--- src/rtl/udp_encoder_if.sv ---
// Handshake and data bundle between the IP frame builder, the UDP encoder and the MAC transmit path.
// All three channels use valid/ready: a transfer happens on a rising clk edge where valid && ready.
interface udp_encoder_if;
  logic        hdr_valid;
  logic        hdr_ready;
  logic [15:0] hdr_src_port;
  logic [15:0] hdr_dst_port;
  logic [15:0] hdr_payload_len;

  logic [63:0] in_data;
  logic        in_valid;
  logic        in_last;
  logic        in_ready;

  logic [63:0] out_data;
  logic        out_valid;
  logic        out_last;
  logic        out_ready;

  logic        short_frame;

  modport master (
    output hdr_valid, hdr_src_port, hdr_dst_port, hdr_payload_len,
    output in_data, in_valid, in_last, out_ready,
    input  hdr_ready, in_ready, out_data, out_valid, out_last, short_frame
  );

  modport slave (
    input  hdr_valid, hdr_src_port, hdr_dst_port, hdr_payload_len,
    input  in_data, in_valid, in_last, out_ready,
    output hdr_ready, in_ready, out_data, out_valid, out_last, short_frame
  );
endinterface

--- src/rtl/udp_encoder.sv ---
// UDP header encoder: inserts ports into beat PORT_BEAT and length/zero checksum into beat LEN_BEAT
// of a 64-bit frame stream, behind a single output register with valid/ready backpressure.
module udp_encoder #(
  parameter int PORT_BEAT = 4,
  parameter int LEN_BEAT  = 5
) (
  input  logic            clk,
  input  logic            rst,
  udp_encoder_if.slave    bus,
  output logic            dbg_state_o
);

  typedef enum logic {
    IDLE   = 1'b0,
    STREAM = 1'b1
  } state_e;

  localparam logic [3:0] PORT_IDX = 4'(PORT_BEAT);
  localparam logic [3:0] LEN_IDX  = 4'(LEN_BEAT);

  state_e      state_q, state_d;
  logic [3:0]  beat_cnt_q, beat_cnt_d;
  logic [15:0] src_q, src_d;
  logic [15:0] dst_q, dst_d;
  logic [15:0] len_q, len_d;
  logic [63:0] out_data_q, out_data_d;
  logic        out_valid_q, out_valid_d;
  logic        out_last_q, out_last_d;
  logic        short_q, short_d;

  logic        hdr_ready_w;
  logic        in_ready_w;
  logic        hdr_fire;
  logic        in_fire;

  assign hdr_fire = bus.hdr_valid && hdr_ready_w;
  assign in_fire  = bus.in_valid && in_ready_w;

  // State register
  always_ff @(posedge clk) begin
    if (rst) state_q <= IDLE;
    else     state_q <= state_d;
  end

  // Next-state logic
  always_comb begin
    state_d = state_q;
    case (state_q)
      IDLE:    if (hdr_fire) state_d = STREAM;
      STREAM:  if (in_fire && bus.in_last) state_d = IDLE;
      default: state_d = IDLE;
    endcase
  end

  // FSM outputs: a new beat may enter whenever the output register is empty or draining.
  always_comb begin
    hdr_ready_w = 1'b0;
    in_ready_w  = 1'b0;
    case (state_q)
      IDLE:    hdr_ready_w = 1'b1;
      STREAM:  in_ready_w  = !out_valid_q || bus.out_ready;
      default: ;
    endcase
  end

  // Header latch, beat counter and output register next values
  always_comb begin
    beat_cnt_d  = beat_cnt_q;
    src_d       = src_q;
    dst_d       = dst_q;
    len_d       = len_q;
    out_data_d  = out_data_q;
    out_valid_d = out_valid_q;
    out_last_d  = out_last_q;
    short_d     = 1'b0;

    if (hdr_fire) begin
      src_d      = bus.hdr_src_port;
      dst_d      = bus.hdr_dst_port;
      len_d      = bus.hdr_payload_len + 16'd8;
      beat_cnt_d = 4'd0;
    end

    if (in_fire) begin
      if (beat_cnt_q == PORT_IDX)
        out_data_d = {dst_q, src_q, bus.in_data[31:0]};
      else if (beat_cnt_q == LEN_IDX)
        out_data_d = {bus.in_data[63:32], 16'h0000, len_q};
      else
        out_data_d = bus.in_data;
      out_valid_d = 1'b1;
      out_last_d  = bus.in_last;
      // Registered alongside the last beat so the pulse lines up with its presentation.
      short_d     = bus.in_last && (beat_cnt_q < LEN_IDX);
      if (beat_cnt_q != 4'd15) beat_cnt_d = beat_cnt_q + 4'd1;
    end else if (bus.out_ready) begin
      out_valid_d = 1'b0;
    end
  end

  always_ff @(posedge clk) begin
    if (rst) begin
      beat_cnt_q  <= 4'd0;
      src_q       <= 16'd0;
      dst_q       <= 16'd0;
      len_q       <= 16'd0;
      out_data_q  <= 64'd0;
      out_valid_q <= 1'b0;
      out_last_q  <= 1'b0;
      short_q     <= 1'b0;
    end else begin
      beat_cnt_q  <= beat_cnt_d;
      src_q       <= src_d;
      dst_q       <= dst_d;
      len_q       <= len_d;
      out_data_q  <= out_data_d;
      out_valid_q <= out_valid_d;
      out_last_q  <= out_last_d;
      short_q     <= short_d;
    end
  end

  assign bus.hdr_ready   = hdr_ready_w;
  assign bus.in_ready    = in_ready_w;
  assign bus.out_data    = out_data_q;
  assign bus.out_valid   = out_valid_q;
  assign bus.out_last    = out_last_q;
  assign bus.short_frame = short_q;
  assign dbg_state_o     = (state_q == STREAM);

endmodule

--- src/flat_wrapper.sv ---
// flat-port wrapper written by rule: the top's interface ports become plain ports
module udp_encoder_flat 
#(
  parameter int PORT_BEAT = 4,
  parameter int LEN_BEAT  = 5
)
  (clk, rst, dbg_state_o, bus_hdr_valid, bus_hdr_src_port, bus_hdr_dst_port, bus_hdr_payload_len, bus_in_data, bus_in_valid, bus_in_last, bus_out_ready, bus_hdr_ready, bus_in_ready, bus_out_data, bus_out_valid, bus_out_last, bus_short_frame);
  udp_encoder_if bus_i ();
  input  logic clk;
  input  logic rst;
  output logic dbg_state_o;
  input wire logic [$bits(bus_i.hdr_valid)-1:0] bus_hdr_valid;
  input wire logic [$bits(bus_i.hdr_src_port)-1:0] bus_hdr_src_port;
  input wire logic [$bits(bus_i.hdr_dst_port)-1:0] bus_hdr_dst_port;
  input wire logic [$bits(bus_i.hdr_payload_len)-1:0] bus_hdr_payload_len;
  input wire logic [$bits(bus_i.in_data)-1:0] bus_in_data;
  input wire logic [$bits(bus_i.in_valid)-1:0] bus_in_valid;
  input wire logic [$bits(bus_i.in_last)-1:0] bus_in_last;
  input wire logic [$bits(bus_i.out_ready)-1:0] bus_out_ready;
  output wire logic [$bits(bus_i.hdr_ready)-1:0] bus_hdr_ready;
  output wire logic [$bits(bus_i.in_ready)-1:0] bus_in_ready;
  output wire logic [$bits(bus_i.out_data)-1:0] bus_out_data;
  output wire logic [$bits(bus_i.out_valid)-1:0] bus_out_valid;
  output wire logic [$bits(bus_i.out_last)-1:0] bus_out_last;
  output wire logic [$bits(bus_i.short_frame)-1:0] bus_short_frame;
  assign bus_i.hdr_valid = bus_hdr_valid;
  assign bus_i.hdr_src_port = bus_hdr_src_port;
  assign bus_i.hdr_dst_port = bus_hdr_dst_port;
  assign bus_i.hdr_payload_len = bus_hdr_payload_len;
  assign bus_i.in_data = bus_in_data;
  assign bus_i.in_valid = bus_in_valid;
  assign bus_i.in_last = bus_in_last;
  assign bus_i.out_ready = bus_out_ready;
  assign bus_hdr_ready = bus_i.hdr_ready;
  assign bus_in_ready = bus_i.in_ready;
  assign bus_out_data = bus_i.out_data;
  assign bus_out_valid = bus_i.out_valid;
  assign bus_out_last = bus_i.out_last;
  assign bus_short_frame = bus_i.short_frame;
  udp_encoder #(.PORT_BEAT(PORT_BEAT), .LEN_BEAT(LEN_BEAT)) u_core (.clk(clk), .rst(rst), .bus(bus_i), .dbg_state_o(dbg_state_o));
endmodule
--- config.mk ---
export PLATFORM = asap7
export DESIGN_NAME = udp_encoder_flat
export DESIGN_NICKNAME = d
export VERILOG_FILES = /design/src/rtl/udp_encoder_if.sv /design/src/rtl/udp_encoder.sv /design/src/flat_wrapper.sv
export SDC_FILE = /design/constraint.sdc
export NUM_CORES = 1
export LEC_CHECK = 0
export ABC_CLOCK_PERIOD_IN_PS = 155
export BUFFER_PORTS_ARGS = -buffer_cell BUFx4_ASAP7_75t_R
export CAP_MARGIN = 20
export CORE_MARGIN = 0.75
export CORE_UTILIZATION = 48
export CORNER = BC
export DETAILED_ROUTE_END_ITERATION = 12
export PLACE_DENSITY = 0.79
export SLEW_MARGIN = 20
export SYNTH_ARGS = -nofsm -noshare
export SYNTH_HDL_FRONTEND = slang
export SYNTH_SLANG_ARGS = --single-unit
--- constraint.sdc ---
# times in ps, capacitances in fF
create_clock -name clk -period 155 [get_ports clk]
set_input_delay 7.75 -clock clk [delete_from_list [all_inputs] [get_ports clk]]
set_output_delay 7.75 -clock clk [all_outputs]
set_load 5 [all_outputs]
# Word-level counts from Yosys, hierarchy flattened

Index checks and enable logic that the tools add are counted.
Widths: inputs -> output; s select.

Register bits: 120
Latch bits: 0
RAM bits: 0
Memory bits (read-only): 0
Input port bits: 118
Memories kept: 0

Add/subtract/negate cells: 2
$mul: 0
Div/mod/pow operators: 0
$lt $le $gt $ge: 1
Equality and inequality tests: 3
Shift-type cells: 0
Mux-type cells: 12
Bitwise logic cells: 2
Reduce and logical (&&, ||, !) cells: 8

Operators with widths:

| cell                  | number |
|---|---|
| $mux 64               | 1 |
| $mux 32               | 1 |
| $add 16x4->16 const B | 1 |
| $mux 4                | 3 |
| $eq 4x3->1 const B    | 2 |
| $mux 1                | 6 |
| $add 4x1->4 const B   | 1 |
| $logic_and 1x1->1     | 4 |
| $lt 4x3->1 const B    | 1 |
| $ne 4x4->1 const B    | 1 |
| $not 1->1             | 2 |
| $pmux 1 s2            | 1 |
| $reduce_bool 2->1     | 1 |
| $reduce_or 2->1       | 1 |
| $logic_not 1->1       | 1 |
| $logic_or 1x1->1      | 1 |

# Longest topological paths before layout

Gate-level depths: netlist of the first run.

Depth after elaboration: 7
Depth in mapped cells: 7
Gate-level depth less buffers: 4

# Worst setup path after synthesis of the first run

OpenSTA, ideal clock, no wires.

Path type: register -> register
Start: register u_core.state_q (netlist: u_core.dbg_state_o)
End: register u_core.out_data_q[11] (netlist: u_core.bus.out_data[11])
Setup time: 13.1 ps
Data arrival time: 179.3 ps
Data required time: 141.9 ps
Path slack: -37.4 ps
Cell stages (with the launch flop): 8
Period minus slack after synthesis: 192.4 ps
Cells stage by stage: DFFHQNx1 BUFx6f INVx5 OA211x2 BUFx6f BUFx6f OA211x2 AOI211x1

Longest elaborated chain between the ends: 2

RTL lines:

| item                     | line               | RTL |
|---|---|---|
| start: declaration       | udp_encoder.sv:21  | `state_e state_q, state_d;` |
| start signal: assignment | udp_encoder.sv:42  | `else state_q <= state_d;` |
| $mux 1                   | udp_encoder.sv:59  | `case (state_q)` |
| $logic_and 1x1->1        | udp_encoder.sv:37  | `assign in_fire = bus.in_valid && in_ready_w;` |
| end signal: assignment   | udp_encoder.sv:116 | `out_data_q <= out_data_d;` |
| end: declaration         | udp_encoder.sv:26  | `logic [63:0] out_data_q, out_data_d;` |

No other way between the ends.
A chain may end at the register's enable or synchronous reset.

# Final worst setup path of the first run

Start: register u_core.state_q (netlist: u_core.dbg_state_o)
End: register u_core.out_data_q[13] (netlist: u_core.bus.out_data[13])

Same word-level chain as after synthesis.

==> metrics.txt, run 1 <==
Area after DPL=107 sq um; Multi-input gate area=40.9 sq um; CP arrival=228 ps; # rows=49; Seq/Total Area, Yosys=40.9%; switching part of the total power=24.5%; # IOs=188; post-detail-place hpwl=1.45 mm; Hold Path Depth=5; 1st-iter DRT viols=236; crit end category=flop; post-synthesis compound-gate area fraction=27.9%; simple-gate share of the synthesized area=16.7%; WS Path Type=flop to flop; Tightest Hold Check Type=input port to flop; count of different cell masters after synthesis=29; Ys Warns=1; worst vdd ir=9140 uV; vias post-DR=8888; final wirelength=2.91 mm; Initial Util=48.5%; die height=14.8 um; CP most frequent cell=BUFx6f; crit share post-route=116%; Pleak=95.9 nW; Flop pwr share=35.5%; area leader, netlist=DFFHQNx1; Final Wtd Congestion=0.594; syn avg cell area=0.131 sq um; RSZ-0062 raised after global routing=yes; f_max=5560 MHz; final worst slack=-24.7 ps; CP Launch Type=flop; Area contributors post-synth=DFFHQNx1 41%, OA211x2 12%, AOI211x1 10%, INVx1 6.2%, BUFx2 4.3%; worst r2r src=u_core.dbg_state_o; finished layout cell area=142 sq um; vias in the first global route=8037; Worst path max stage delay=51 ps; nets=1291; die area=220 sq um; core area=176 sq um; fin util=80.7%; Final Slew Violations=0; TritonCTS clock tree=built; global-route wire length before repair=3.85 mm; area occupied by registers=35.0 sq um; synthesized-area fraction occupied by adder cells=0%; final setup fails=122; RR Endpoint=u_core.bus.out_data[13]; slew at the pin closest to its max-slew limit=62.3 ps; Initial DRT Pass Iterations=4; Net Count, Synth=770; Reg2Reg Depth=6; Sw Pwr=0.000923 W; max_cap viols=0; fraction of layout cells with a size suffix above 1=62.8%; Slew Limit Headroom=80.5%; CTS Buffer Depth=2; WL M2=893 um; clock latency at the later pin of the worst-skew pair=61 ps; Crit-path slowest cell=DFFHQNx2; Clock transition at path regs=11 ps; wire length per cell=2.27 um; Final Hold Viols=0; Final ANT Viol Nets=0; chip width=14.8 um; number of diodes=0; CP Max Fanout=5; top sig layer=M7; XOR/XNOR share of the synthesized area=2.06%; Mapped Cells=652; status=complete, but fails checks; top cell type's share of synthesized area=40.9%; H-tree Lvls=4; Tot GR Track Use=13.3%; TritonCTS buffer count=17; GR Overflow Total=0; Vias/cell=6.93; Layout Skew=3.14 ps; cell area after synthesis=85.5 sq um; design internal power=0.00285 W; Synth-to-Final Area Change=66.5%; I/O Buffers=187; Power Density=26500 nW/um^2; Period minus WS final=180 ps; drc violations=0; Synth Register Bits=120; Gate power share=22.9%; Reg2Reg Setup Slack=-25 ps; worst hold start=bus_hdr_payload_len[3]; violations in the final reports=setup timing; CP cell instances=BUFx6f, BUFx6f, OR3x2, BUFx6f, BUFx12f, AOI211x1; M4 routed WL=303 um; number of fill cells=585; clock share of power=41.5%; Worst Path Required=203 ps; Root Buffer=BUFx4; # clock sinks=120; main combinational cell family by area after synthesis=compound AO/OA/AOI/OAI gates; hold endpoint=u_core.len_q[3]; largest net degree at the start of global routing=40; WL M3=1.57 mm
==> layout by cell type (no fill, tap or decap), types with 22 or more instances in the layout <==
master,n
BUFx2,293
BUFx4,186
INVx1,121
DFFHQNx1,119
OA211x2,90
AOI211x1,49
BUFx6f,49
NAND2x1,40
OR4x1,34
AND3x1,23
BUFx3,22
==> per-layer routing <==
layer / up-vias / GRT usage [%]
M1: 3317 / -
M2: 4592 / 28.0
M3: 809 / 28.1
M4: 166 / 3.82
M5: 2 / 4.73
M6: 2 / 0
M7: - / 0
==> worst max path at each step <==
stage	end	from	cells after the start
after CTS	bus_in_ready	u_core.dbg_state_o	4
after global routing	bus_in_ready	u_core.bus.out_valid	4
after floorplan	u_core.bus.out_data[11]	u_core.dbg_state_o	7
after detailed placement	u_core.bus.out_data[23]	u_core.beat_cnt_q[1]	6
after global placement	u_core.bus.out_data[27]	u_core.beat_cnt_q[1]	6
final	u_core.bus.out_data[13]	u_core.dbg_state_o	6
==> repair_timing <==
item,CTS,global route
setup buffers,7,15
hold endpoints to repair,119,93
gates cloned,13,15
endpoints found under the setup margin,70,122
hold buffers,194,97
pin swaps,33,37
resized for setup,53,57
==> power by group through the flow <==
stage / Combinational [W] / Clock [W] / Sequential, W
final: 0.000866 / 0.00157 / 0.00134
after global routing: 0.000890 / 0.00161 / 0.00134
after CTS: 0.000740 / 0.00156 / 0.00134
after detailed placement: 0.000588 / 0 / 0.00137
after global placement: 0.000584 / 0 / 0.00137
after floorplan: 0.000368 / 0 / 0.00136
==> sequential cells by signal, summed over array words and instances, names as in the netlist <==
| name | cells |
|---|---|
| u_core.bus.out_valid | 1 |
| u_core.src_q | 16 |
| u_core.bus.out_data | 64 |
| u_core.bus.short_frame | 1 |
| u_core.bus.out_last | 1 |
| u_core.dbg_state_o | 1 |
| u_core.len_q | 16 |
| u_core.dst_q | 16 |
| u_core.beat_cnt_q | 4 |
==> cell usage after synthesis (all sizes together) <==
master and instances:
BUF 62, AND2 18, OR3 5, INV 124, OR2 1, AND3 23
AOI21 12, NAND2 42, XNOR2 9, AND4 5, AO32 1, OA211 89
AO221 1, AND5 3, XOR2 2, NOR2 3, AOI211 49, OA21 20
AO21 11, OR5 16, OR4 34, DFFHQN 120, OAI21 2
==> cells by family after synthesis <==
kind of cell,count (synthesis)
buffers and inverters,186
AOI/OAI and AO/OA,185
xor gates and xnor gates,11
DFF,120
and+or+nand+nor,150
==> critical path, delay by kind of cell (launching register included) <==
kind,cells,cell delay [ps]
buffers and inverters,4,65
flip-flops,1,51
AO/OA/AOI/OAI,1,12
AND/OR/NAND/NOR,1,33
==> stage by stage <==
stage | std cells | hold WS, ps | setup slack, ps | TNS [ps] | power (W)
after global placement | 915 | 31.0 | -7.39 | -349 | 0.00195
after global routing | 1283 | 0.121 | -25.8 | -2103 | 0.00384
after detailed placement | 915 | 31.0 | -12.5 | -531 | 0.00196
after floorplan | 652 | 11.4 | -29.2 | -2503 | 0.00173
after CTS | 1160 | -19.2 | -19.1 | -1298 | 0.00364
final | 1283 | 2.92 | -24.7 | -1902 | 0.00377
==> layout make-up <==
class / instances / area share (%)
Multi-Input combinational cell: 348 / 28.7
Timing Repair inverter: 1 / 0.0410
Clock buffer: 30 / 4.17
Clock inverter: 1 / 0.0717
Timing Repair Buffer: 561 / 36.5
Inverter: 124 / 3.91
Tap cell: 98 / 2.01
Sequential cell: 120 / 24.6
(Power assumes the default switching activity.)
==> run 2: changes to the inputs <==
--- a/config.mk
+++ b/config.mk
@@ -8,7 +8,7 @@
 export ABC_CLOCK_PERIOD_IN_PS = 155
 export BUFFER_PORTS_ARGS = -buffer_cell BUFx4_ASAP7_75t_R
 export CAP_MARGIN = 20
-export CORE_MARGIN = 0.75
+export CORE_MARGIN = 1.2
 export CORE_UTILIZATION = 48
 export CORNER = BC
 export DETAILED_ROUTE_END_ITERATION = 12
==> run 2 against run 1 <==
Compared with the run above: the flow still finishes with violations (setup timing); register-to-register slack gained 5 ps; sequential share of layout area grew 0.57 points; core utilization grew 0.19 points; non-clock buffer count shrank 21; cell count shrank 1.8%; highest routed layer is now M5.
==> metrics.txt, run 2 (synthesis gave the netlist of run 1 again) <==
fin util=80.9% (+0.19 points); I/O Buffers=187 (unchanged); violations in the final reports=setup timing; CP Max Fanout=22 (+17); Layout Skew=3.21 ps (+0.0645 ps); # rows=48 (-2.0%); Final Wtd Congestion=0.570 (-4.1%); most frequent cells in the layout=284 x BUFx2, 185 x BUFx4, 121 x INVx1; Initial Util=49.7% (+1.2 points); final setup fails=100 (-18%); nets=1270 (-1.6%); Final ANT Viol Nets=0 (unchanged); largest net degree at the start of global routing=61 (+53%); die area=248 sq um (+12%); Reg2Reg Setup Slack=-20 ps (+5 ps); Clock transition at path regs=11 ps (about the same); final worst slack=-20.1 ps (+4.58 ps); area occupied by registers=35.0 sq um (about the same); core area=172 sq um (-2.4%); RSZ-0062 raised after global routing=yes; vias post-DR=8652 (-2.7%); number of diodes=0 (unchanged); Area after DPL=108 sq um (+0.49%); Final Slew Violations=0 (unchanged); Tightest Hold Check Type=input port to flop; final wirelength=2.80 mm (-3.6%); Final Hold Viols=0 (unchanged); number of fill cells=615 (+5.1%); clock latency at the later pin of the worst-skew pair=61 ps (about the same); H-tree Lvls=4 (unchanged); post-detail-place hpwl=1.55 mm (+7.0%); Worst Path Required=202 ps (about the same); WS Path Type=flop to flop; global-route wire length before repair=3.89 mm (+0.94%); crit share post-route=113% (-3.0 points); die height=15.7 um (+6.1%); Synth-to-Final Area Change=62.8%; drc violations=0 (unchanged); slew at the pin closest to its max-slew limit=78.5 ps (+16.2 ps); Slew Limit Headroom=75.5% (-5.0 points); # clock sinks=120 (unchanged); worst vdd ir=13700 uV (+50%); f_max=5710 MHz (+2.6%); Multi-input gate area=40.8 sq um (-0.29%); TritonCTS clock tree=built; CP arrival=222 ps (-6 ps); GR Overflow Total=0 (unchanged); chip width=15.7 um (+6.1%); crit end category=flop; finished layout cell area=139 sq um (-2.2%); Largest register FFs=64 (unchanged); CTS Buffer Depth=2 (unchanged); Tot GR Track Use=12.1% (-1.2 points); Root Buffer=BUFx4; # IOs=188 (unchanged); Initial DRT Pass Iterations=6 (+2); Period minus WS final=175 ps (-4.58 ps); TritonCTS buffer count=17 (unchanged); status=complete, but fails checks; CP Launch Type=flop; Pleak=93.3 nW (-2.8%); vias in the first global route=7850 (-2.3%); 1st-iter DRT viols=231 (-2.1%); fraction of layout cells with a size suffix above 1=61.9% (-0.84 points); max_cap viols=0 (unchanged); wire length per cell=2.23 um (-1.8%); Vias/cell=6.87 (-0.88%); most common cell after layout, fill and taps aside=BUFx2; Power Density=26900 nW/um^2 (+1.6%)
-- run 2: cell types whose count changed in the layout (fill, tap and decap cells not counted), moves of 2 or more --
cell     change
BUFx12       -2
BUFx2        -9
BUFx6f      -10
BUFx12f      -4
BUFx3        +4
-- run 2: report_power, final --
group          internal (W)  total (W)  switching, W
clock               0.00108    0.00158      0.000500
sequential          0.00128    0.00134     0.0000565
combinational      0.000476   0.000826      0.000350
total               0.00284    0.00375      0.000906
-- run 2: cell type report --
cell class	count	area share, %
timing repair buffer	540	35.1
multi-input combinational	348	29.3
sequential	120	25.2
clock buffer	30	4.36
inverter	124	3.99
tap	96	2.01
clock inverter	1	0.0524
timing repair inverter	1	0.0419
-- run 2: final timing paths --
check,start,endpoint,cells past startpoint
min reg2reg,u_core.bus.out_data[59],u_core.bus.out_data[59],1
max,u_core.dbg_state_o,u_core.bus.out_data[37],5
max reg2reg,u_core.dbg_state_o,u_core.bus.out_data[37],5
min,bus_in_data[19],u_core.bus.out_data[19],5
-- run 2: metrics by stage --
stage                     TNS, ps  cells  hold slack [ps]  power, W  setup slack (ps)
after global placement       -559    917             31.0   0.00196             -8.33
after global routing        -1529   1260           0.0662   0.00382             -22.9
after CTS                    -750   1165            -18.5   0.00366             -13.2
after detailed placement     -748    917             31.1   0.00197             -10.6
final                       -1246   1260             1.55   0.00375             -20.1
after floorplan             -2503    652             11.4   0.00173             -29.2
-- run 2: metal layers --
layer / track usage [%] / wire, um
M2: 25.0 / 889
M3: 25.6 / 1470
M4: 3.56 / 306
M5: 4.57 / 138
M6: 0 / 0
M7: 0 / 0
-- run 2: timing repair --
item / in CTS / in global routing
pin swaps: 16 / 13
resized for setup: 36 / 28
hold buffers: 195 / 83
endpoints found under the setup margin: 106 / 110
cloned: 14 / 7
hold endpoints to repair: 120 / 71
setup buffers: 8 / 5
-- run 2: critical path: stages (launching register included) --
cell	delay (ps)
DFFHQNx2	49
INVx5	6
OA211x2	36
BUFx6f	22
OA211x2	31
AOI211x1	12
==> run 3: changes to the inputs <==
--- a/config.mk
+++ b/config.mk
@@ -12,7 +12,8 @@
 export CORE_UTILIZATION = 48
 export CORNER = BC
 export DETAILED_ROUTE_END_ITERATION = 12
-export PLACE_DENSITY = 0.79
+export PLACE_DENSITY = 0.78
+export SETUP_SLACK_MARGIN = 2.0
 export SLEW_MARGIN = 20
 export SYNTH_ARGS = -nofsm -noshare
 export SYNTH_HDL_FRONTEND = slang
==> run 3 against run 2 <==
Compared with the run above: via count is 3.1% lower; clock skew is 0.48 ps higher; the flow still finishes with violations (setup timing); core utilization is 1.5 points lower; hold slack better by 0.76 ps; non-clock buffer count is 5 lower; largest power group is now registers.
==> metrics.txt, run 3 (synthesis gave the netlist of run 1 again) <==
status=complete, but fails checks; violations in the final reports=setup timing; Multi-input gate area=40.1 sq um (-1.6%); Reg2Reg Setup Slack=-16 ps (+4 ps); crit share post-route=110% (-2.8 points); CP Launch Type=flop; f_max=5860 MHz (+2.6%); global-route wire length before repair=3.71 mm (-4.5%); Tightest Hold Check Type=input port to flop; fraction of layout cells with a size suffix above 1=62.0% (+0.083 points); Final Slew Violations=0 (unchanged); nets=1263 (-0.55%); final worst slack=-15.7 ps (+4.38 ps); chip width=15.7 um (unchanged); worst vdd ir=9400 uV (-31%); # clock sinks=120 (unchanged); Power Density=25500 nW/um^2 (-5.4%); Slew Limit Headroom=80.3% (+4.9 points); TritonCTS clock tree=built; crit end category=flop; Vias/cell=6.70 (-2.4%); Final Hold Viols=0 (unchanged); slew at the pin closest to its max-slew limit=62.9 ps (-15.6 ps); final setup fails=116 (+16%); Hold Path Depth=5 (unchanged); Synth-to-Final Area Change=59.9%; post-detail-place hpwl=1.58 mm (+1.8%); Layout Cells excl Fill=1252 (-0.63%); vias post-DR=8387 (-3.1%); vias in the first global route=7766 (-1.1%); H-tree Lvls=4 (unchanged); RSZ-0062 raised after global routing=yes; CTS Buffer Depth=2 (unchanged); wire length per cell=2.12 um (-4.5%); most common cell after layout, fill and taps aside=BUFx2; Inst Count DP=922 (+0.55%); Initial Util=49.7% (unchanged); Initial DRT Pass Iterations=4 (-2); TritonCTS buffer count=17 (unchanged); number of fill cells=619 (+0.65%); Worst Path Required=211 ps (+10 ps); drc violations=0 (unchanged); largest net degree at the start of global routing=40 (-34%); Reg2Reg Depth=6 (+1); most frequent cells in the layout=292 x BUFx2, 185 x BUFx4, 120 x INVx1; GR Overflow Total=0 (unchanged); Power Total=0.00348 W (-7.1%); Clock transition at path regs=11 ps (about the same); final wirelength=2.66 mm (-5.1%); core area=172 sq um (unchanged); CP Max Fanout=22 (unchanged); fin util=79.4% (-1.5 points); die area=248 sq um (unchanged); number of diodes=0 (unchanged); Root Buffer=BUFx4; CP arrival=227 ps (+5 ps); hold endpoint=u_core.bus.out_data[27]; # IOs=188 (unchanged); Final ANT Viol Nets=0 (unchanged); Largest register FFs=64 (unchanged); Tot GR Track Use=11.6% (-0.54 points); die height=15.7 um (unchanged); clock latency at the later pin of the worst-skew pair=61 ps (about the same); RR Endpoint=u_core.dst_q[2]; area occupied by registers=35.0 sq um (about the same); WS Path Type=flop to flop; Period minus WS final=171 ps (-4.38 ps); I/O Buffers=187 (unchanged); worst r2r src=u_core.dbg_state_o; 1st-iter DRT viols=274 (+19%); # rows=48 (unchanged); Pleak=90.1 nW (-3.4%); worst hold start=bus_in_data[27]; Final Wtd Congestion=0.586 (+2.8%); max_cap viols=0 (unchanged); Layout Skew=3.68 ps (+0.477 ps)
run 3: cell types whose count changed in the layout (fill, tap and decap cells not counted), sizes merged:
cell,delta
INV,-1
BUF,-5
NAND2,-2
run 3: cell type report:
| type | instances | share of cell area (%) |
|---|---|---|
| Inverter | 124 | 4.07 |
| Tap cell | 96 | 2.05 |
| Timing Repair inverter | 1 | 0.0533 |
| Clock buffer | 30 | 3.72 |
| Sequential cell | 120 | 25.6 |
| Multi-Input combinational cell | 346 | 29.3 |
| Timing Repair Buffer | 535 | 35.1 |
run 3: how the worst max path moves through the flow:
stage,start,endpoint,slack (ps)
after floorplan,u_core.dbg_state_o,u_core.bus.out_data[11],-29
final,u_core.dbg_state_o,u_core.dst_q[2],-16
after detailed placement,u_core.beat_cnt_q[1],u_core.bus.out_data[27],-10
after global routing,u_core.bus.out_valid,u_core.bus.out_data[59],-17
after CTS,u_core.dbg_state_o,u_core.src_q[9],-11
after global placement,u_core.dbg_state_o,u_core.bus.out_data[58],-6
run 3: layer usage:
layer / share of wire (%) / global-route usage, % / wire length (um)
M4: 9.9 / 3.53 / 263
M5: 5.7 / 4.59 / 152
M6: 0 / 0 / 0
M2: 31 / 23.3 / 831
M7: 0 / 0 / 0
M3: 53 / 24.7 / 1410
run 3: stage by stage:
stage,setup TNS (ps),cell area (sq um),hold WS (ps),setup slack (ps)
final,-1307,137,2.31,-15.7
after global routing,-1614,137,-0.161,-17.2
after CTS,-862,128,-18.5,-10.9
after detailed placement,-684,108,30.9,-10.3
after global placement,-447,108,30.9,-6.38
after floorplan,-2503,85.7,11.4,-29.2
run 3: power by group:
part	leakage (nW)	switching, W	internal [W]
clock	4.64	0.000464	0.000876
sequential	19.6	0.0000569	0.00128
combinational	65.8	0.000339	0.000461
total	90.1	0.000860	0.00262
run 3: worst max-delay path, cell delays in order (launching register included):
cell	delay, ps
DFFHQNx2	50
BUFx6f	21
BUFx6f	14
NAND2x2	17
BUFx6f	26
NAND2x1	8
OA211x2	26
run 3: timing repair:
item	4_1_cts	5_1_grt
pin swaps	24	8
hold buffers	193	93
resized for setup	12	28
cloned	0	5
setup endpoints to repair	104	118
endpoints found under the hold margin	119	73
setup buffers	4	5
